The PDK used here is ASAP7 with modified .lib files: the timing, capacitance and power values were changed, while the .lef, .gds and wire RC files are unchanged. All results below are for the modified .lib, and differ from what the original PDK gives.

--- config.mk ---
export PLATFORM = asap7
export DESIGN_NAME = keypad_scanner
export DESIGN_NICKNAME = d
export VERILOG_FILES = /design/src/rtl/keypad_scanner.sv
export SDC_FILE = /design/constraint.sdc
export NUM_CORES = 1
export LEC_CHECK = 0
export ABC_AREA = 1
export ABC_CLOCK_PERIOD_IN_PS = 240
export BUFFER_PORTS_ARGS = -buffer_cell BUFx2_ASAP7_75t_R
export CAP_MARGIN = 30
export CORE_MARGIN = 2
export CORE_UTILIZATION = 55
export CORNER = TC
export CTS_CLUSTER_SIZE = 8
export DETAILED_ROUTE_END_ITERATION = 10
export PLACE_DENSITY = 0.78
export SLEW_MARGIN = 20
export SYNTH_ARGS = -nofsm -noshare
export SYNTH_HDL_FRONTEND = slang
export SYNTH_SLANG_ARGS = --single-unit
export TC_NLDM_LIB_FILES = /design/modified/asap7sc7p5t_AO_RVT_TT_nldm_211120.lib /design/modified/asap7sc7p5t_INVBUF_RVT_TT_nldm_220122.lib /design/modified/asap7sc7p5t_OA_RVT_TT_nldm_211120.lib /design/modified/asap7sc7p5t_SIMPLE_RVT_TT_nldm_211120.lib /design/modified/asap7sc7p5t_SEQ_RVT_TT_nldm_220123.lib
--- constraint.sdc ---
# times in ps, capacitances in fF
create_clock -name clk -period 240 [get_ports clk]
set_input_delay 24 -clock clk [delete_from_list [all_inputs] [get_ports clk]]
set_output_delay 24 -clock clk [all_outputs]
set_load 2 [all_outputs]
--- src/rtl/keypad_scanner.sv ---
// 4x4 active-low matrix keypad scanner: row synchronizer, per-column dwell,
// debounced press/release with a one-cycle key_valid pulse per accepted key.
module keypad_scanner #(
  parameter int SCAN_DIV     = 100000,
  parameter int DEBOUNCE_CNT = 4
) (
  input  logic       clk,
  input  logic       reset,
  input  logic [3:0] row,
  output logic [3:0] col,
  output logic [3:0] key_code,
  output logic       key_valid,
  output logic       key_held
);

  localparam int            DW       = $clog2(SCAN_DIV);
  localparam int            CW       = $clog2(DEBOUNCE_CNT + 1);
  localparam logic [DW-1:0] DIV_LAST = DW'(SCAN_DIV - 1);
  localparam logic [CW-1:0] CNT_DONE = CW'(DEBOUNCE_CNT);
  localparam logic [CW-1:0] CNT_ONE  = CW'(1);
  localparam logic [CW-1:0] CNT_ZERO = CW'(0);
  localparam bit            SINGLE   = (DEBOUNCE_CNT == 1);

  typedef enum logic [1:0] {
    ST_SCAN     = 2'd0,
    ST_DEBOUNCE = 2'd1,
    ST_HELD     = 2'd2,
    ST_RELEASE  = 2'd3
  } state_t;

  function automatic logic [1:0] lowest_low(input logic [3:0] r);
    logic [1:0] idx;
    if (!r[0])      idx = 2'd0;
    else if (!r[1]) idx = 2'd1;
    else if (!r[2]) idx = 2'd2;
    else            idx = 2'd3;
    return idx;
  endfunction

  function automatic logic [1:0] col_index(input logic [3:0] c);
    logic [1:0] idx;
    case (c)
      4'b1110: idx = 2'd0;
      4'b1101: idx = 2'd1;
      4'b1011: idx = 2'd2;
      4'b0111: idx = 2'd3;
      default: idx = 2'd0;
    endcase
    return idx;
  endfunction

  // Row index selects the keypad line, column index the position within it.
  function automatic logic [3:0] key_map(input logic [1:0] c, input logic [1:0] r);
    logic [3:0] code;
    case ({r, c})
      4'b00_00: code = 4'h1;
      4'b00_01: code = 4'h2;
      4'b00_10: code = 4'h3;
      4'b00_11: code = 4'hA;
      4'b01_00: code = 4'h4;
      4'b01_01: code = 4'h5;
      4'b01_10: code = 4'h6;
      4'b01_11: code = 4'hB;
      4'b10_00: code = 4'h7;
      4'b10_01: code = 4'h8;
      4'b10_10: code = 4'h9;
      4'b10_11: code = 4'hC;
      4'b11_00: code = 4'h0;
      4'b11_01: code = 4'hF;
      4'b11_10: code = 4'hE;
      4'b11_11: code = 4'hD;
      default:  code = 4'h0;
    endcase
    return code;
  endfunction

  state_t        state_r, state_s;
  logic [3:0]    sync_r, rs_r;
  logic [DW-1:0] div_r;
  logic [3:0]    col_r, col_s, col_next_s;
  logic [1:0]    cand_r, cand_s, low_s;
  logic [CW-1:0] match_r, match_s, match_inc_s;
  logic [CW-1:0] rel_r, rel_s, rel_inc_s;
  logic [3:0]    key_code_r, key_code_s;
  logic          key_valid_r, key_valid_s;
  logic          key_held_r, key_held_s;
  logic          tick_s, any_low_s;

  assign tick_s      = (div_r == DIV_LAST);
  assign any_low_s   = (rs_r != 4'hF);
  assign low_s       = lowest_low(rs_r);
  assign col_next_s  = {col_r[2:0], col_r[3]};
  assign match_inc_s = match_r + CNT_ONE;
  assign rel_inc_s   = rel_r + CNT_ONE;

  // Two-flop row synchronizer (idles high) and column dwell counter
  always_ff @(posedge clk or negedge reset) begin
    if (!reset) begin
      sync_r <= 4'hF;
      rs_r   <= 4'hF;
      div_r  <= {DW{1'b0}};
    end else begin
      sync_r <= row;
      rs_r   <= sync_r;
      div_r  <= tick_s ? {DW{1'b0}} : div_r + DW'(1);
    end
  end

  // Scan/debounce decisions, evaluated only on sample ticks
  always_comb begin
    state_s     = state_r;
    col_s       = col_r;
    cand_s      = cand_r;
    match_s     = match_r;
    rel_s       = rel_r;
    key_code_s  = key_code_r;
    key_valid_s = 1'b0;
    key_held_s  = key_held_r;
    if (tick_s) begin
      case (state_r)
        ST_SCAN: begin
          if (any_low_s) begin
            cand_s  = low_s;
            match_s = CNT_ONE;
            if (SINGLE) begin
              state_s     = ST_HELD;
              match_s     = CNT_ZERO;
              key_code_s  = key_map(col_index(col_r), low_s);
              key_valid_s = 1'b1;
              key_held_s  = 1'b1;
            end else begin
              state_s = ST_DEBOUNCE;
            end
          end else begin
            col_s = col_next_s;
          end
        end
        ST_DEBOUNCE: begin
          if (any_low_s && (low_s == cand_r)) begin
            match_s = match_inc_s;
            if (match_inc_s == CNT_DONE) begin
              state_s     = ST_HELD;
              match_s     = CNT_ZERO;
              key_code_s  = key_map(col_index(col_r), cand_r);
              key_valid_s = 1'b1;
              key_held_s  = 1'b1;
            end else begin
              state_s = ST_DEBOUNCE;
            end
          end else begin
            state_s = ST_SCAN;
            match_s = CNT_ZERO;
            col_s   = col_next_s;
          end
        end
        ST_HELD: begin
          // Column stays frozen, so keys in other columns are invisible here.
          if (!any_low_s) begin
            rel_s = CNT_ONE;
            if (SINGLE) begin
              state_s    = ST_SCAN;
              rel_s      = CNT_ZERO;
              key_held_s = 1'b0;
              col_s      = col_next_s;
            end else begin
              state_s = ST_RELEASE;
            end
          end else begin
            state_s = ST_HELD;
          end
        end
        ST_RELEASE: begin
          if (!any_low_s) begin
            rel_s = rel_inc_s;
            if (rel_inc_s == CNT_DONE) begin
              state_s    = ST_SCAN;
              rel_s      = CNT_ZERO;
              key_held_s = 1'b0;
              col_s      = col_next_s;
            end else begin
              state_s = ST_RELEASE;
            end
          end else begin
            state_s = ST_HELD;
            rel_s   = CNT_ZERO;
          end
        end
        default: begin
          state_s = ST_SCAN;
        end
      endcase
    end else begin
      state_s = state_r;
    end
  end

  // FSM state, counters and registered outputs
  always_ff @(posedge clk or negedge reset) begin
    if (!reset) begin
      state_r     <= ST_SCAN;
      col_r       <= 4'b1110;
      cand_r      <= 2'd0;
      match_r     <= CNT_ZERO;
      rel_r       <= CNT_ZERO;
      key_code_r  <= 4'h0;
      key_valid_r <= 1'b0;
      key_held_r  <= 1'b0;
    end else begin
      state_r     <= state_s;
      col_r       <= col_s;
      cand_r      <= cand_s;
      match_r     <= match_s;
      rel_r       <= rel_s;
      key_code_r  <= key_code_s;
      key_valid_r <= key_valid_s;
      key_held_r  <= key_held_s;
    end
  end

  assign col       = col_r;
  assign key_code  = key_code_r;
  assign key_valid = key_valid_r;
  assign key_held  = key_held_r;

endmodule

--- asap7_excerpts/config.mk ---
# Excerpt of asap7/config.mk
# A value set with ?= is a default, which the design's own settings replace.
export DONT_USE_CELLS          = *x1p*_ASAP7* *xp*_ASAP7*
export DONT_USE_CELLS          += SDF* ICG*
export IO_PLACER_H             ?= M4
export IO_PLACER_V             ?= M5
export MIN_ROUTING_LAYER       ?= M2
export MIN_CLK_ROUTING_LAYER   ?= M4
export MAX_ROUTING_LAYER       ?= M7
--- asap7_excerpts/tech.lef ---
# Excerpt of asap7/lef/asap7_tech_1x_201209.lef
LAYER M1
  TYPE ROUTING ;
  DIRECTION VERTICAL ;
  PITCH 0.036 ;
  WIDTH 0.018 ;
END M1
LAYER M2
  TYPE ROUTING ;
  DIRECTION HORIZONTAL ;
  WIDTH 0.018 ;
  PITCH 0.045 0.036 ;
END M2
LAYER M3
  TYPE ROUTING ;
  DIRECTION VERTICAL ;
  PITCH 0.036 ;
  WIDTH 0.018 ;
END M3
LAYER M4
  TYPE ROUTING ;
  DIRECTION HORIZONTAL ;
  PITCH 0.048 ;
  WIDTH 0.024 ;
END M4
LAYER M5
  TYPE ROUTING ;
  DIRECTION VERTICAL ;
  PITCH 0.048 ;
  WIDTH 0.024 ;
END M5
LAYER M6
  TYPE ROUTING ;
  DIRECTION HORIZONTAL ;
  PITCH 0.064 ;
  WIDTH 0.032 ;
END M6
LAYER M7
  TYPE ROUTING ;
  DIRECTION VERTICAL ;
  PITCH 0.064 ;
  WIDTH 0.032 ;
  TYPE ROUTING ;
  DIRECTION VERTICAL ;
END M7
# Excerpt of asap7/lef/asap7sc7p5t_28_R_1x_220121a.lef
SITE asap7sc7p5t
  CLASS CORE ;
  SIZE 0.054 BY 0.270 ;
END asap7sc7p5t
--- asap7_excerpts/setRC.tcl ---
# Excerpt of asap7/setRC.tcl
# kohm/um and fF/um, for estimates until the routed wires are extracted.
set_layer_rc -layer M2 -resistance 4.62311E-02 -capacitance 1.84542E-01
set_layer_rc -layer M3 -resistance 3.63251E-02 -capacitance 1.53955E-01
set_layer_rc -layer M4 -resistance 2.03083E-02 -capacitance 1.89434E-01
set_layer_rc -layer M5 -resistance 1.93005E-02 -capacitance 1.71593E-01
set_layer_rc -layer M6 -resistance 1.18619E-02 -capacitance 1.76146E-01
set_layer_rc -layer M7 -resistance 1.25311E-02 -capacitance 1.47030E-01
set_wire_rc -signal -resistance 3.23151E-02 -capacitance 1.73323E-01
set_wire_rc -clock -resistance 5.13971E-02 -capacitance 1.44549E-01
--- asap7_excerpts/modified/cells.lib ---
/* modified .lib (not the original values) */
/* An excerpt, not the whole library; the values are the modified ones that the flow read. Cells:
   for some kinds of gate, the type with the most instances after synthesis (run 1). Some cells of
   the worst setup path after synthesis (run 1) are included. Delay tables are given for some arcs
   of that path, cut to the rows and columns near its slews and loads. Where several tables fit an
   arc's edges, the slowest sets its delay; tables that set no delay on this path are left out.
   Further tables are examples, with their first few index points only. Units and nominal
   conditions, the same in each file, are given once. Everything else is left out. */
/* /design/modified/asap7sc7p5t_AO_RVT_TT_nldm_211120.lib (modified) */
library (asap7sc7p5t_AO_RVT_TT_nldm_211120) {
  delay_model : table_lookup;
  capacitive_load_unit (1,ff);
  leakage_power_unit : "1pW";
  time_unit : "1ps";
  voltage_unit : "1V";
  nom_voltage : 0.7;
  lu_table_template (delay_template_7x7_x1) {
    variable_1 : input_net_transition;
    variable_2 : total_output_net_capacitance;
  }
  cell (AOI21x1_ASAP7_75t_R) {
    area : 0.11664;
    leakage_power () {
      value : 77.445;
    }
    pin (Y) {
      direction : output;
      function : "(!A1 * !B) + (!A2 * !B)";
      timing () {
        related_pin : "A1";
        timing_sense : negative_unate;
        timing_type : combinational;
        cell_rise (delay_template_7x7_x1) {
          index_1 ("5, 10");
          index_2 ("0.36, 0.72, 1.44");
          values ( \
            "8.96415, 10.6406, 13.8617", \
            "10.3324, 11.9929, 15.2334" \
          );
        }
      }
    }
    pin (A1) {
      direction : input;
      capacitance : 1.06802;
    }
    pin (A2) {
      direction : input;
      capacitance : 0.924757;
    }
    pin (B) {
      direction : input;
      capacitance : 1.089;
    }
  }
}
/* /design/modified/asap7sc7p5t_INVBUF_RVT_TT_nldm_220122.lib (modified) */
library (asap7sc7p5t_INVBUF_RVT_TT_nldm_211120) {
  lu_table_template (delay_template_7x7_x1) {
    variable_1 : input_net_transition;
    variable_2 : total_output_net_capacitance;
  }
  cell (BUFx3_ASAP7_75t_R) {
    area : 0.08748;
    leakage_power () {
      value : 229.192;
    }
    pin (Y) {
      direction : output;
      function : "A";
    }
    pin (A) {
      direction : input;
      capacitance : 0.686253;
    }
  }
  cell (BUFx6f_ASAP7_75t_R) {
    area : 0.1458;
    pin (Y) {
      direction : output;
      function : "A";
      timing () {
        related_pin : "A";
        timing_sense : positive_unate;
        timing_type : combinational;
        cell_fall (delay_template_7x7_x1) {
          index_1 ("10, 20");
          index_2 ("2.88, 5.76");
          values ( \
            "16.6247, 18.74", \
            "19.9848, 22.0702" \
          );
        }
      }
    }
    pin (A) {
      direction : input;
      capacitance : 1.31113;
    }
  }
  cell (INVx1_ASAP7_75t_R) {
    area : 0.04374;
    leakage_power () {
      value : 53.7167;
    }
    pin (Y) {
      direction : output;
      function : "!A";
    }
    pin (A) {
      direction : input;
      capacitance : 0.52074;
    }
  }
  cell (INVx2_ASAP7_75t_R) {
    area : 0.05832;
    pin (Y) {
      direction : output;
      function : "!A";
      timing () {
        related_pin : "A";
        timing_sense : negative_unate;
        timing_type : combinational;
        cell_fall (delay_template_7x7_x1) {
          index_1 ("10, 20, 40");
          index_2 ("1.44, 2.88, 5.76");
          values ( \
            "6.14017, 8.26507, 12.1877", \
            "8.05988, 10.901, 15.2096", \
            "10.5838, 14.5107, 20.3545" \
          );
        }
      }
    }
    pin (A) {
      direction : input;
      capacitance : 1.00196;
    }
  }
}
/* /design/modified/asap7sc7p5t_OA_RVT_TT_nldm_211120.lib (modified) */
library (asap7sc7p5t_OA_RVT_TT_nldm_211120) {
  lu_table_template (delay_template_7x7_x1) {
    variable_1 : input_net_transition;
    variable_2 : total_output_net_capacitance;
  }
  cell (OAI21x1_ASAP7_75t_R) {
    area : 0.11664;
    leakage_power () {
      value : 119.072;
    }
    pin (Y) {
      direction : output;
      function : "(!A1 * !A2) + (!B)";
      timing () {
        related_pin : "A1";
        timing_sense : negative_unate;
        timing_type : combinational;
        cell_rise (delay_template_7x7_x1) {
          index_1 ("5, 10");
          index_2 ("0.72, 1.44");
          values ( \
            "11.778, 15.0268", \
            "13.5074, 16.7888" \
          );
        }
      }
    }
    pin (A1) {
      direction : input;
      capacitance : 1.16802;
    }
    pin (A2) {
      direction : input;
      capacitance : 1.00012;
    }
    pin (B) {
      direction : input;
      capacitance : 1.31322;
    }
  }
}
/* /design/modified/asap7sc7p5t_SIMPLE_RVT_TT_nldm_211120.lib (modified) */
library (asap7sc7p5t_SIMPLE_RVT_TT_nldm_211120) {
  lu_table_template (delay_template_7x7_x1) {
    variable_1 : input_net_transition;
    variable_2 : total_output_net_capacitance;
  }
  power_lut_template (power_template_7x7_x1) {
    variable_1 : input_transition_time;
    variable_2 : total_output_net_capacitance;
  }
  cell (AND3x1_ASAP7_75t_R) {
    area : 0.08748;
    leakage_power () {
      value : 99.7524;
    }
    pin (Y) {
      direction : output;
      function : "(A * B * C)";
      timing () {
        related_pin : "A";
        timing_sense : positive_unate;
        timing_type : combinational;
        cell_rise (delay_template_7x7_x1) {
          index_1 ("5, 10, 20");
          index_2 ("0.72, 1.44, 2.88");
          values ( \
            "27.379, 32.107, 40.1928", \
            "28.9988, 33.7859, 41.7788", \
            "32.5814, 37.2309, 45.3025" \
          );
        }
      }
    }
    pin (A) {
      direction : input;
      capacitance : 0.454111;
    }
    pin (B) {
      direction : input;
      capacitance : 0.425822;
    }
    pin (C) {
      direction : input;
      capacitance : 0.425263;
    }
  }
  cell (NAND2x1_ASAP7_75t_R) {
    area : 0.08748;
    leakage_power () {
      value : 55.6537;
    }
    pin (Y) {
      direction : output;
      function : "(!A) + (!B)";
      timing () {
        related_pin : "A";
        timing_sense : negative_unate;
        timing_type : combinational;
        cell_rise (delay_template_7x7_x1) {
          index_1 ("5, 10");
          index_2 ("0.72, 1.44, 2.88");
          values ( \
            "10.7922, 13.875, 19.8877", \
            "12.5762, 15.7602, 21.7528" \
          );
        }
      }
      internal_power () {
        related_pin : "B";
        rise_power (power_template_7x7_x1) {
          index_1 ("5, 10, 20");
          index_2 ("0.72, 1.44, 2.88");
          values ( \
            "0.143482, 0.14919, 0.153813", \
            "0.137838, 0.142309, 0.147482", \
            "0.132254, 0.135656, 0.14081" \
          );
        }
      }
    }
    pin (A) {
      direction : input;
      capacitance : 1.00999;
    }
    pin (B) {
      direction : input;
      capacitance : 1.01014;
    }
  }
  cell (NOR2x1_ASAP7_75t_R) {
    area : 0.08748;
    leakage_power () {
      value : 44.3139;
    }
    pin (Y) {
      direction : output;
      function : "(!A * !B)";
      timing () {
        related_pin : "B";
        timing_sense : negative_unate;
        timing_type : combinational;
        cell_rise (delay_template_7x7_x1) {
          index_1 ("10, 20, 40");
          index_2 ("1.44, 2.88, 5.76");
          values ( \
            "17.6939, 25.5376, 41.1548", \
            "21.997, 30.056, 45.7264", \
            "28.3753, 38.7262, 54.8317" \
          );
        }
      }
    }
    pin (A) {
      direction : input;
      capacitance : 0.981333;
    }
    pin (B) {
      direction : input;
      capacitance : 0.996836;
    }
  }
  cell (OR2x2_ASAP7_75t_R) {
    area : 0.08748;
    pin (Y) {
      direction : output;
      function : "(A) + (B)";
      timing () {
        related_pin : "B";
        timing_sense : positive_unate;
        timing_type : combinational;
        cell_fall (delay_template_7x7_x1) {
          index_1 ("20, 40");
          index_2 ("1.44, 2.88");
          values ( \
            "24.0431, 27.0566", \
            "29.2742, 32.3329" \
          );
        }
      }
    }
    pin (A) {
      direction : input;
      capacitance : 0.400306;
    }
    pin (B) {
      direction : input;
      capacitance : 0.411404;
    }
  }
  cell (OR3x1_ASAP7_75t_R) {
    area : 0.08748;
    leakage_power () {
      value : 81.9928;
    }
    pin (Y) {
      direction : output;
      function : "(A) + (B) + (C)";
      timing () {
        related_pin : "A";
        timing_sense : positive_unate;
        timing_type : combinational;
        cell_fall (delay_template_7x7_x1) {
          index_1 ("10, 20, 40");
          index_2 ("0.72, 1.44, 2.88, 5.76");
          values ( \
            "23.5713, 26.7355, 31.946, 41.0115", \
            "26.0972, 29.2538, 34.4579, 43.5299", \
            "30.9127, 34.1407, 39.401, 48.4486" \
          );
        }
      }
      internal_power () {
        related_pin : "C";
        rise_power (power_template_7x7_x1) {
          index_1 ("5, 10");
          index_2 ("0.72, 1.44");
          values ( \
            "0.0724488, 0.07548", \
            "0.0697776, 0.0727525" \
          );
        }
      }
    }
    pin (A) {
      direction : input;
      capacitance : 0.467292;
    }
    pin (B) {
      direction : input;
      capacitance : 0.436919;
    }
    pin (C) {
      direction : input;
      capacitance : 0.437145;
    }
  }
  cell (TIEHIx1_ASAP7_75t_R) {
    area : 0.04374;
    leakage_power () {
      value : 0.710235;
    }
    pin (H) {
      direction : output;
      function : "1";
    }
  }
  cell (XOR2x2_ASAP7_75t_R) {
    area : 0.16038;
    leakage_power () {
      value : 184.257;
    }
    pin (Y) {
      direction : output;
      function : "(A * !B) + (!A * B)";
      timing () {
        related_pin : "A";
        timing_sense : negative_unate;
        timing_type : combinational;
        when : "B";
        cell_rise (delay_template_7x7_x1) {
          index_1 ("20, 40, 80");
          index_2 ("1.44, 2.88");
          values ( \
            "44.8355, 49.3903", \
            "51.105, 55.7053", \
            "60.1573, 64.7335" \
          );
        }
      }
    }
    pin (A) {
      direction : input;
      capacitance : 1.01292;
    }
    pin (B) {
      direction : input;
      capacitance : 1.06923;
    }
  }
}
/* /design/modified/asap7sc7p5t_SEQ_RVT_TT_nldm_220123.lib (modified) */
library (asap7sc7p5t_SEQ_RVT_TT_nldm_220123) {
  lu_table_template (delay_template_7x7) {
    variable_1 : input_net_transition;
    variable_2 : total_output_net_capacitance;
  }
  power_lut_template (passive_power_template_7x1) {
    variable_1 : input_transition_time;
  }
  cell (DFFASRHQNx1_ASAP7_75t_R) {
    area : 0.37908;
    leakage_power () {
      value : 227.958;
    }
    pin (QN) {
      direction : output;
      function : "IQN";
      timing () {
        related_pin : "CLK";
        timing_sense : non_unate;
        timing_type : rising_edge;
        cell_fall (delay_template_7x7) {
          index_1 ("5, 10");
          index_2 ("0.72, 1.44, 2.88, 5.76");
          values ( \
            "51.7931, 57.5517, 66.5439, 79.8388", \
            "53.4875, 59.2593, 68.2559, 81.5508" \
          );
        }
      }
    }
    pin (CLK) {
      direction : input;
      capacitance : 0.532334;
      internal_power () {
        when : "(!D * !RESETN * !SETN * !QN)";
        rise_power (passive_power_template_7x1) {
          index_1 ("5, 10, 20");
          values ( \
            "0.168219, 0.166388, 0.163314" \
          );
        }
      }
    }
    pin (D) {
      direction : input;
      capacitance : 0.645931;
    }
    pin (RESETN) {
      direction : input;
      capacitance : 0.850758;
    }
    pin (SETN) {
      direction : input;
      capacitance : 1.24137;
    }
    ff (IQN,IQNN) {
      clear : "!SETN";
      clocked_on : "CLK";
      next_state : "!D";
      preset : "!RESETN";
    }
  }
}
The following results are with the modified .lib, not the original.
Use of the excerpt's cells after synthesis (run 1)
Instances and area
  INVx1: number 49, total area 2.143 um^2
  DFFASRHQNx1: number 45, total area 17.059 um^2
  NAND2x1: number 41, total area 3.587 um^2
  OR3x1: number 37, total area 3.237 um^2
  OAI21x1: number 26, total area 3.033 um^2
  AOI21x1: number 18, total area 2.100 um^2
  XOR2x2: number 12, total area 1.925 um^2
  NOR2x1: number 8, total area 0.700 um^2
  INVx2: number 8, total area 0.467 um^2
  OR2x2: number 5, total area 0.437 um^2
  BUFx3: number 3, total area 0.262 um^2
  BUFx6f: number 2, total area 0.292 um^2
  AND3x1: number 2, total area 0.175 um^2
  TIEHIx1: number 1, total area 0.044 um^2
  types not in the excerpt (15): number 41, total area 4.841 um^2
  all cells: number 298, total area 40.299 um^2

Slew, load and delay along the worst setup path after synthesis (run 1)
OpenSTA, ideal clock, no wires.
Launch
  path kind: register to register
  launch clock arrival: 0.0 ps
Arc by arc
  DFFASRHQNx1: timing arc CLK to QN, transitions rise to fall, slew at the input 0.0 ps, fanout 4, output load 2.55 fF, cell delay 62.8 ps, arrival at the output 62.8 ps
  OR2x2: timing arc B to Y, transitions fall to fall, slew at the input 35.4 ps, fanout 2, output load 1.48 fF, cell delay 28.2 ps, arrival at the output 90.9 ps
  OR3x1: timing arc A to Y, transitions fall to fall, slew at the input 10.5 ps, fanout 1, output load 1.31 fF, cell delay 26.3 ps, arrival at the output 117.2 ps
  BUFx6f: timing arc A to Y, transitions fall to fall, slew at the input 14.4 ps, fanout 9, output load 5.26 fF, cell delay 19.8 ps, arrival at the output 137.1 ps
  NOR2x1: timing arc B to Y, transitions fall to rise, slew at the input 10.1 ps, fanout 2, output load 1.93 fF, cell delay 20.4 ps, arrival at the output 157.5 ps
  INVx2: timing arc A to Y, transitions rise to fall, slew at the input 30.3 ps, fanout 7, output load 3.75 fF, cell delay 14.3 ps, arrival at the output 171.7 ps
  OR3x1: timing arc A to Y, transitions fall to fall, slew at the input 16.1 ps, fanout 2, output load 2.33 fF, cell delay 31.5 ps, arrival at the output 203.2 ps
  XOR2x2: timing arc A to Y, transitions fall to rise, slew at the input 20.2 ps, fanout 1, output load 0.65 fF, cell delay 42.4 ps, arrival at the output 245.6 ps
End of the path
  data arrival time: 245.6 ps
  data required time: 219.1 ps
  path slack: -26.5 ps

The following results are with the modified .lib, not the original.
==> results_dict.tcl, run 1 <==
set metrics [dict create \
    syn_inst 298 \
    syn_avg_cell_area_um2 0.135 \
    area_growth_pct 31.7 \
    min_path_type "primary input to flip-flop" \
    fin_crit_ps 266 \
    grt_max_degree 21 \
    async_flop_share_pct 100 \
    route.m4.wl_um 70 \
    clkSlewWorstSetupHoldPaths_ps 46 \
    clkLatencyLatePin_ps 56 \
    detailed_place_hpwl_um 575 \
    io_pins 16 \
    hold_end "sync_r[0]" \
    startpoint_type "flip-flop" \
    numCtsBuffers 5 \
    required_ps 275 \
    synth_warnings 1 \
    fp.dieW_um 12.6 \
    clk_path_buf_depth 2 \
    crit_buf_inv 2 \
    p_per_area_mw_per_mm2 3980 \
    drt_iter0_drc 63 \
    drc 0 \
    die_y_um 12.6 \
    drv_slew 0 \
    wl_m3_um 395 \
    drive_gt1_share_pct 36.6 \
    wl_per_cell_um 1.47 \
    netlist_area_um2 40.3 \
    routed_via_density 6.00 \
    violations "negative setup slack" \
    relSlewSlack_pct 76.9 \
    critPathKind "flip-flop to flip-flop" \
    firstDrtPassIters 4 \
    hold_violations 0 \
    place_inst 474 \
    p_seq_share_pct 40.6 \
    ff2ff_path_depth 7 \
    worstPathCellList "BUFx3, OR3x1, OAI21x1, NAND3x1, BUFx3, OR3x1, OAI21x1" \
    cp_slowest_stage_delay_ps 76 \
    grt_pass1_wl_um 1270 \
    cp_slowest_cell "DFFASRHQNx1" \
    cts_tree "done" \
    r2r_setup_slack_ps -26 \
    finalCritPeriodShare_pct 111 \
    stdcell_count 505 \
    place.gp.congestion 0.596 \
    synth_seq_cells 45 \
    cp_data_arrival_time_ps 301 \
    ys_types 29 \
    whs_path_depth 4 \
    drtAntennaViolNets 0 \
    cp_max_fo 3 \
    p_comb_share_pct 12.4 \
    cts-root-buf "BUFx2" \
    port_buffers 15 \
    drt_wl_total_um 740 \
    n_antenna_cell 0 \
    rsz0062_at_grt "true" \
    grt-ovfl-total 0 \
    hp-start "row[0]" \
    fin_util_pct 74.8 \
    setup_ws_ps -25.7 \
    ys.flop_type "DFFASRHQNx1" \
    cts.htree.levels 2 \
    worst_slew_pin_slew_ps 73.9 \
    power.switching_uw 101 \
    vias 3028 \
    p_sw_share_pct 48.0 \
    power_leakage_nw 44.1 \
    start_util_pct 56.8 \
    internal_power_uw 110 \
    status "complete, but fails checks" \
    finalSetupViolCount 27 \
    rows 31 \
    finalSetupTns_ps -345 \
    grt_pass1_vias 2883 \
    r2r-end "match_r[1]" \
    clkPwrFrac_pct 47.0 \
    fill_cells 377 \
    finalNetCount 448 \
    hold-worst-slack_ps 7.11 \
    path_delay_family "simple AND/OR/NAND/NOR gates" \
    drv_cap 0 \
    track_usage_pct 5.83 \
    skew_ps 6.80 \
    timing.rr.start "rs_r[0]" \
    cp-end-kind "flip-flop" \
    core-area_um2 71.0 \
    cts_sinks 45 \
    die-area_um2 158 \
    ys_seq_area_share_pct 42.3 \
    ir_drop_mv 1.84 \
    max_freq_ghz 3.76 \
    wl_m2_um 267 \
]
==> cells in the final DEF (no fill, tap or decap), drive strengths merged, types with 2 or more instances in the layout <==
cell	count
BUF	105
INV	61
DFFASRHQN	45
TIEHI	45
NAND2	44
OR3	38
OAI21	26
AOI21	18
XOR2	12
OR4	9
NOR2	9
NAND3	8
OA21	6
OR2	5
AO21	4
AND3	2
==> cells in the mapped netlist, drive strengths merged (2+ instances only) <==
master     count  share of area [%]
INV           58                6.7
DFFASRHQN     45                 42
NAND2         44                 10
OR3           38                8.3
OAI21         26                7.5
AOI21         18                5.2
XOR2          12                4.8
NOR2           9                2.1
OR4            9                2.3
NAND3          8                3.2
BUF            7                1.7
OA21           6                1.5
OR2            5                1.1
AO21           4               0.87
AND3           2               0.43
==> cell type report <==
class | count | area, um2 | area share (%)
clock buffer | 5 | 0.365 | 0.687
clock inverter | 3 | 0.248 | 0.467
inverter | 58 | 2.77 | 5.22
multi-input combinational | 187 | 20.3 | 38.3
sequential | 45 | 17.1 | 32.1
tap | 62 | 1.81 | 3.41
tie | 45 | 1.97 | 3.71
timing repair buffer | 100 | 8.54 | 16.1
==> kinds of logic after synthesis <==
logic type | count (synthesis) | share of synthesized area, %
XOR/XNOR | 13 | 5.17
flip-flops | 45 | 42.3
other | 1 | 0.109
AO/OA/AOI/OAI | 57 | 16.1
buffers and inverters | 65 | 8.39
AND/OR/NAND/NOR | 117 | 27.9
==> per-layer routing <==
layer	GRT usage, %	share of wire, %	vias to the layer above
M1	-	-	1198
M2	12.8	36	1665
M3	12.5	53	154
M4	1.54	9.5	11
M5	1.18	0.95	0
M6	0	0	0
M7	0	0	-
==> through the flow <==
step	worst slack, ps	total power, mW	cell area [um2]
floorplan	-26.5	0.101	42.4
detailed placement	-20.2	0.111	50.2
finish	-25.7	0.211	53.1
global placement	-18.9	0.110	50.2
global route	-33.1	0.222	53.1
CTS	-22.2	0.212	52.8
==> power by group through the flow <==
| stage | clock (mW) | sequential [mW] | combinational [mW] |
|---|---|---|---|
| floorplan | 0 | 0.0888 | 0.0122 |
| detailed placement | 0 | 0.0888 | 0.0219 |
| CTS | 0.101 | 0.0855 | 0.0257 |
| global route | 0.109 | 0.0857 | 0.0280 |
| finish | 0.0992 | 0.0856 | 0.0262 |
| global placement | 0 | 0.0888 | 0.0217 |
==> worst register-to-register path: stages (launching register included) <==
cell	delay, ps
DFFASRHQNx1	76
BUFx3	25
OR3x1	29
OAI21x1	28
NAND3x1	21
BUFx3	23
OR3x1	27
OAI21x1	16
==> state kept, by name, summed over array words and instances, names as in the netlist <==
| name | cells |
|---|---|
| col | 4 |
| cand_r | 2 |
| rs_r | 4 |
| div_r | 17 |
| rel_r | 3 |
| match_r | 3 |
| state_r | 2 |
| key_valid | 1 |
| key_held | 1 |
| sync_r | 4 |
| key_code | 4 |
==> timing repair <==
item	4_1_cts	5_1_grt
pin swaps	17	7
hold buffers	15	0
hold endpoints to repair	16	0
gates resized for setup	5	4
setup endpoints to repair	27	28
setup buffers	6	2
==> how the worst max path moves through the flow <==
stage	startpoint	endpoint	slack, ps	depth (start not counted)
floorplan	div_r[0]	div_r[11]	-26	7
detailed placement	div_r[0]	col[1]	-20	7
finish	rs_r[0]	match_r[1]	-26	7
global placement	div_r[0]	col[0]	-19	7
CTS	rs_r[0]	match_r[1]	-22	7
global route	rs_r[0]	match_r[1]	-33	7
Power figures use the tool's default switching activity.
==> inputs of run 2 (changes only) <==
CORE_UTILIZATION = 50   (was 55)
PLACE_DENSITY = 0.72   (was 0.78)
The following results are with the modified .lib, not the original.
==> run 2 against run 1 <==
The flow still finishes with violations (negative setup slack). Clock power is 33% higher. Non-clock buffer count is 7 higher. Die area is 6.8% higher. Combinational power is 3% lower. Design area is 3.1% higher. Flip-flop and latch count stayed put. Cell count is 2.0% higher. Worst setup slack better by 4.2 ps. Wire length is 1.4% higher. Critical endpoint is now col[1]. Largest cell class unchanged.
==> results_dict.tcl, run 2 (same netlist as run 1, synthesis figures left out) <==
set metrics [dict create \
    status "complete, but fails checks" \
    violations "negative setup slack" \
    cp_max_fo 6 \
    routed_via_density 5.92 \
    relSlewSlack_pct 50.3 \
    skew_ps 7.19 \
    finalNetCount 456 \
    setup_ws_ps -21.6 \
    largest-register "div_r" \
    power.switching_uw 106 \
    cts_sinks 45 \
    grt-ovfl-total 0 \
    drt_iter0_drc 80 \
    largest_register_ffs 17 \
    cp-end-kind "flip-flop" \
    ir_drop_mv 2.58 \
    finalSetupViolCount 27 \
    max_freq_ghz 3.82 \
    clk_path_buf_depth 2 \
    place_inst 480 \
    area_growth_pct 35.7 \
    n_antenna_cell 0 \
    place_ws_ps -17.5 \
    drt_wl_total_um 750 \
    detailed_place_hpwl_um 575 \
    clkPwrFrac_pct 54.4 \
    cts-root-buf "BUFx2" \
    drtAntennaViolNets 0 \
    p_sw_share_pct 43.8 \
    cts_tree "done" \
    p_per_area_mw_per_mm2 4450 \
    final_cell_mix "73 x BUFx3, 46 x INVx1, 45 x DFFASRHQNx1, 45 x TIEHIx1, 37 x NAND2x1" \
    worst_slew_pin_slew_ps 159 \
    vias 3051 \
    critPathKind "flip-flop to flip-flop" \
    firstDrtPassIters 3 \
    cp_data_arrival_time_ps 299 \
    internal_power_uw 137 \
    cts.htree.levels 2 \
    drive_gt1_share_pct 37.5 \
    core-area_um2 77.0 \
    required_ps 278 \
    stdcell_count 515 \
    track_usage_pct 5.79 \
    grt_pass1_wl_um 1300 \
    hold_violations 0 \
    final_common_cell "BUFx3" \
    hold-worst-slack_ps 3.30 \
    drc 0 \
    clkLatencyLatePin_ps 57 \
    rows 32 \
    min_path_type "primary input to asynchronous set/reset pin" \
    port_buffers 15 \
    wl_per_cell_um 1.46 \
    die_y_um 13.0 \
    clkSlewWorstSetupHoldPaths_ps 48 \
    grt_pass1_vias 2921 \
    place.gp.congestion 0.556 \
    start_util_pct 52.3 \
    p_seq_share_pct 35.1 \
    rsz0062_at_grt "true" \
    finalCritPeriodShare_pct 109 \
    drv_cap 0 \
    fin_util_pct 71.1 \
    p_comb_share_pct 10.4 \
    io_pins 16 \
    p_total_uw 243 \
    grt_max_degree 31 \
    fin_crit_ps 262 \
    drv_slew 0 \
    die-area_um2 168 \
    power_leakage_nw 47.5 \
    numCtsBuffers 5 \
    startpoint_type "flip-flop" \
    r2r_setup_slack_ps -22 \
    fill_cells 418 \
    fp.dieW_um 13.0 \
]
==> run 2: routing by layer <==
layer | global-route usage [%] | wire, um
M2 | 13.2 | 278
M3 | 12.2 | 393
M4 | 1.69 | 70
M5 | 0.951 | 7
M6 | 0 | 0
M7 | 0 | 0
==> run 2: cell type report <==
class                   instances  area (um2)  share of cell area, %
well taps                      64        1.87                   3.41
inverters                      58        2.74                   5.01
flip-flops and latches         45        17.1                   31.2
clock inverters                 2       0.423                  0.773
tie cells                      45        1.97                   3.60
multi-input cells             188        20.5                   37.6
repair buffers                107        9.30                   17.0
clock buffers                   6       0.802                   1.47
==> run 2: per-stage QoR <==
step,setup TNS [ps],area (um2)
detailed placement,-249,50.5
CTS,-339,54.2
global route,-608,54.7
global placement,-192,50.5
floorplan,-302,42.4
finish,-349,54.7
==> run 2: critical path: stages, from the launching register on <==
cell	delay (ps)
DFFASRHQNx1	71
INVx1	17
NAND2x1	10
OR3x1	31
BUFx3	20
OR4x1	43
INVx4	19
NAND3x1	15
NAND2x1	13
==> run 2: worst paths after layout <==
path	end	cells after the start	startpoint
setup / recovery	col[1]	8	div_r[15]
hold / removal	col[0]	2	reset
setup reg to reg	col[1]	8	div_r[15]
hold reg to reg	rs_r[2]	1	sync_r[2]
max in group asynchronous	div_r[5]	3	reset
min in group clk	sync_r[0]	4	row[0]
==> run 2: power groups by stage <==
stage	logic (mW)	registers [mW]	clock network (mW)
2_1_floorplan	0.0122	0.0888	0
3_3_place_gp	0.0213	0.0888	0
3_5_place_dp	0.0214	0.0888	0
4_1_cts	0.0248	0.0855	0.134
5_1_grt	0.0272	0.0856	0.141
6_report	0.0253	0.0855	0.132
==> run 2: what timing repair did <==
item / in CTS / in global routing
hold buffers: 13 / 0
gates resized for setup: 6 / 7
pin swaps: 15 / 16
endpoints found under the hold margin: 22 / 0
endpoints found under the setup margin: 27 / 29
setup buffers: 11 / 4
gates cloned: 1 / 0
==> inputs of run 3 (changes only) <==
ABC_CLOCK_PERIOD_IN_PS = 315   (was 240)
PLACE_DENSITY = 0.69   (was 0.72)
REMOVE_ABC_BUFFERS = 1   (was not set)
clock period = 315 ps   (was 240 ps; I/O delays follow)
The following results are with the modified .lib, not the original.
==> run 3 against run 2 <==
Sequential power shrank 24%. Wire length down 12%. Sequential share of layout area up 5.3 points. Critical path type unchanged. Non-clock buffer count down 71. Highest routed layer unchanged. Worst setup slack improved by 39 ps. Flip-flop and latch count is the same. Global-route usage decreased by 0.81 points. The flow finishes with violations (negative hold slack). Combinational power decreased by 34%. Cell count decreased by 14%. Clock-buffer cell count stayed put. Total power is 35% lower.
==> results_dict.tcl, run 3 (same netlist as run 1, synthesis figures left out) <==
set metrics [dict create \
    status "complete, but fails checks" \
    violations "negative hold slack" \
    drv_slew 0 \
    drc 0 \
    startpoint_type "flip-flop" \
    grt-busiest-layer "M2" \
    power_leakage_nw 29.3 \
    clkSlewWorstSetupHoldPaths_ps 43 \
    critPathKind "flip-flop to flip-flop" \
    p_comb_share_pct 10.6 \
    cts_sinks 45 \
    n_antenna_cell 0 \
    grt_pass1_wl_um 1110 \
    wl_per_cell_um 1.49 \
    io_pins 16 \
    finalSetupTns_ps 0 \
    ir_drop_mv 1.56 \
    die_y_um 13.0 \
    area_growth_pct 16.0 \
    place.gp.congestion 0.568 \
    skew_ps 6.79 \
    cp-end-kind "flip-flop" \
    die-area_um2 168 \
    rsz0062_at_grt "false" \
    track_usage_pct 4.98 \
    globalRoutem3Util_pct 9.58 \
    max_freq_ghz 3.36 \
    hold_violations 2 \
    worst_slew_pin_slew_ps 187 \
    setup_ws_ps 17.8 \
    p_per_area_mw_per_mm2 3370 \
    cts_tree "done" \
    detailed_place_hpwl_um 503 \
    relSlewSlack_pct 41.7 \
    finalCritPeriodShare_pct 94.3 \
    largest_register_ffs 17 \
    power.switching_uw 73.3 \
    vias 2671 \
    cp_max_fo 9 \
    final_common_cell "INVx1" \
    fill_cells 434 \
    drv_cap 0 \
    numCtsBuffers 5 \
    place_ws_ps 25.6 \
    cts.htree.levels 2 \
    drt_iter0_drc 93 \
    drt_wl_total_um 658 \
    rows 32 \
    post-cts-setup-buffers 0 \
    core-area_um2 77.0 \
    grt_max_degree 36 \
    clkLatencyLatePin_ps 55 \
    largest-register "div_r" \
    p_seq_share_pct 41.4 \
    drive_gt1_share_pct 22.2 \
    fin_crit_ps 297 \
    gr-usage-m4_pct 1.78 \
    min_path_type "primary input to asynchronous set/reset pin" \
    required_ps 354 \
    drtAntennaViolNets 0 \
    use_m2_pct 11.9 \
    internal_power_uw 84.1 \
    firstDrtPassIters 3 \
    start_util_pct 52.3 \
    p_sw_share_pct 46.6 \
    routed_via_density 6.03 \
    fp.dieW_um 13.0 \
    finalNetCount 384 \
    clk_path_buf_depth 2 \
    final_cell_mix "50 x INVx1, 45 x DFFASRHQNx1, 45 x TIEHIx1" \
    grt-ovfl-total 0 \
    port_buffers 15 \
    grt_pass1_vias 2440 \
    clkPwrFrac_pct 48.0 \
    hold-worst-slack_ps -1.54 \
    cp_data_arrival_time_ps 336 \
    finalSetupViolCount 0 \
    cts-root-buf "BUFx2" \
]
## run 3: cell types whose count changed in the layout (fill, tap and decap cells not counted), moves of 3 or more
cell	delta
NAND2x1	+4
INVx1	+4
INVx2	-3
NAND2x2	-4
BUFx6f	-6
BUFx3	-64
## run 3: power groups by stage
| stage | registers (mW) | clock network (mW) | logic, mW |
|---|---|---|---|
| 2_1_floorplan | 0.0676 | 0 | 0.00924 |
| 3_3_place_gp | 0.0677 | 0 | 0.0146 |
| 3_5_place_dp | 0.0677 | 0 | 0.0147 |
| 4_1_cts | 0.0652 | 0.0773 | 0.0166 |
| 5_1_grt | 0.0652 | 0.0820 | 0.0181 |
| 6_report | 0.0652 | 0.0756 | 0.0167 |
## run 3: layout make-up
cell class | instances | area (um2) | share of cell area [%]
multi-input cells | 187 | 19.8 | 42.4
inverters | 58 | 2.68 | 5.74
clock inverters | 2 | 0.131 | 0.281
repair buffers | 36 | 2.76 | 5.89
clock buffers | 6 | 0.481 | 1.03
flip-flops and latches | 45 | 17.1 | 36.5
well taps | 64 | 1.87 | 3.99
tie cells | 45 | 1.97 | 4.21
## run 3: layer usage
| metal | routed length, um | vias up |
|---|---|---|
| M6 | 0 | 0 |
| M5 | 7 | 0 |
| M1 | - | 1071 |
| M7 | 0 | - |
| M2 | 277 | 1485 |
| M3 | 319 | 101 |
| M4 | 53 | 14 |
## run 3: path summary, 6_finish.rpt
| path | depth (start not counted) | slack [ps] | from | to |
|---|---|---|---|---|
| worst max-delay path | 6 | 18 | div_r[0] | div_r[11] |
| worst min-delay path | 1 | -2 | reset | div_r[14] |
| worst max register to register | 6 | 18 | div_r[0] | div_r[11] |
| worst min register to register | 1 | 41 | sync_r[0] | rs_r[0] |
| max in group asynchronous | 2 | 210 | reset | div_r[16] |
| min in group clk | 4 | 16 | row[1] | sync_r[1] |
## run 3: through the flow
stage	utilization (%)	cell area, um2	hold slack (ps)	total power [mW]	cells
2_1_floorplan	-	41.5	5.10	0.0769	335
3_5_place_dp	58.8	45.3	36.4	0.0824	423
5_1_grt	60.7	46.8	2.14	0.165	443
3_3_place_gp	58.8	45.3	36.3	0.0823	423
6_report	60.7	46.8	-1.54	0.158	443
4_1_cts	60.7	46.8	3.17	0.159	443
## run 3: worst max-delay path, cell delays in order, from the launching register on
cell	delay, ps
DFFASRHQNx1	78
OR2x2	29
OR3x1	43
NOR2x1	34
INVx2	18
OR3x1	34
XOR2x2	43
## run 3: what timing repair did
item,4_1_cts,5_1_grt
gates resized for setup,0,0
hold buffers,12,0
endpoints found under the hold margin,4,0
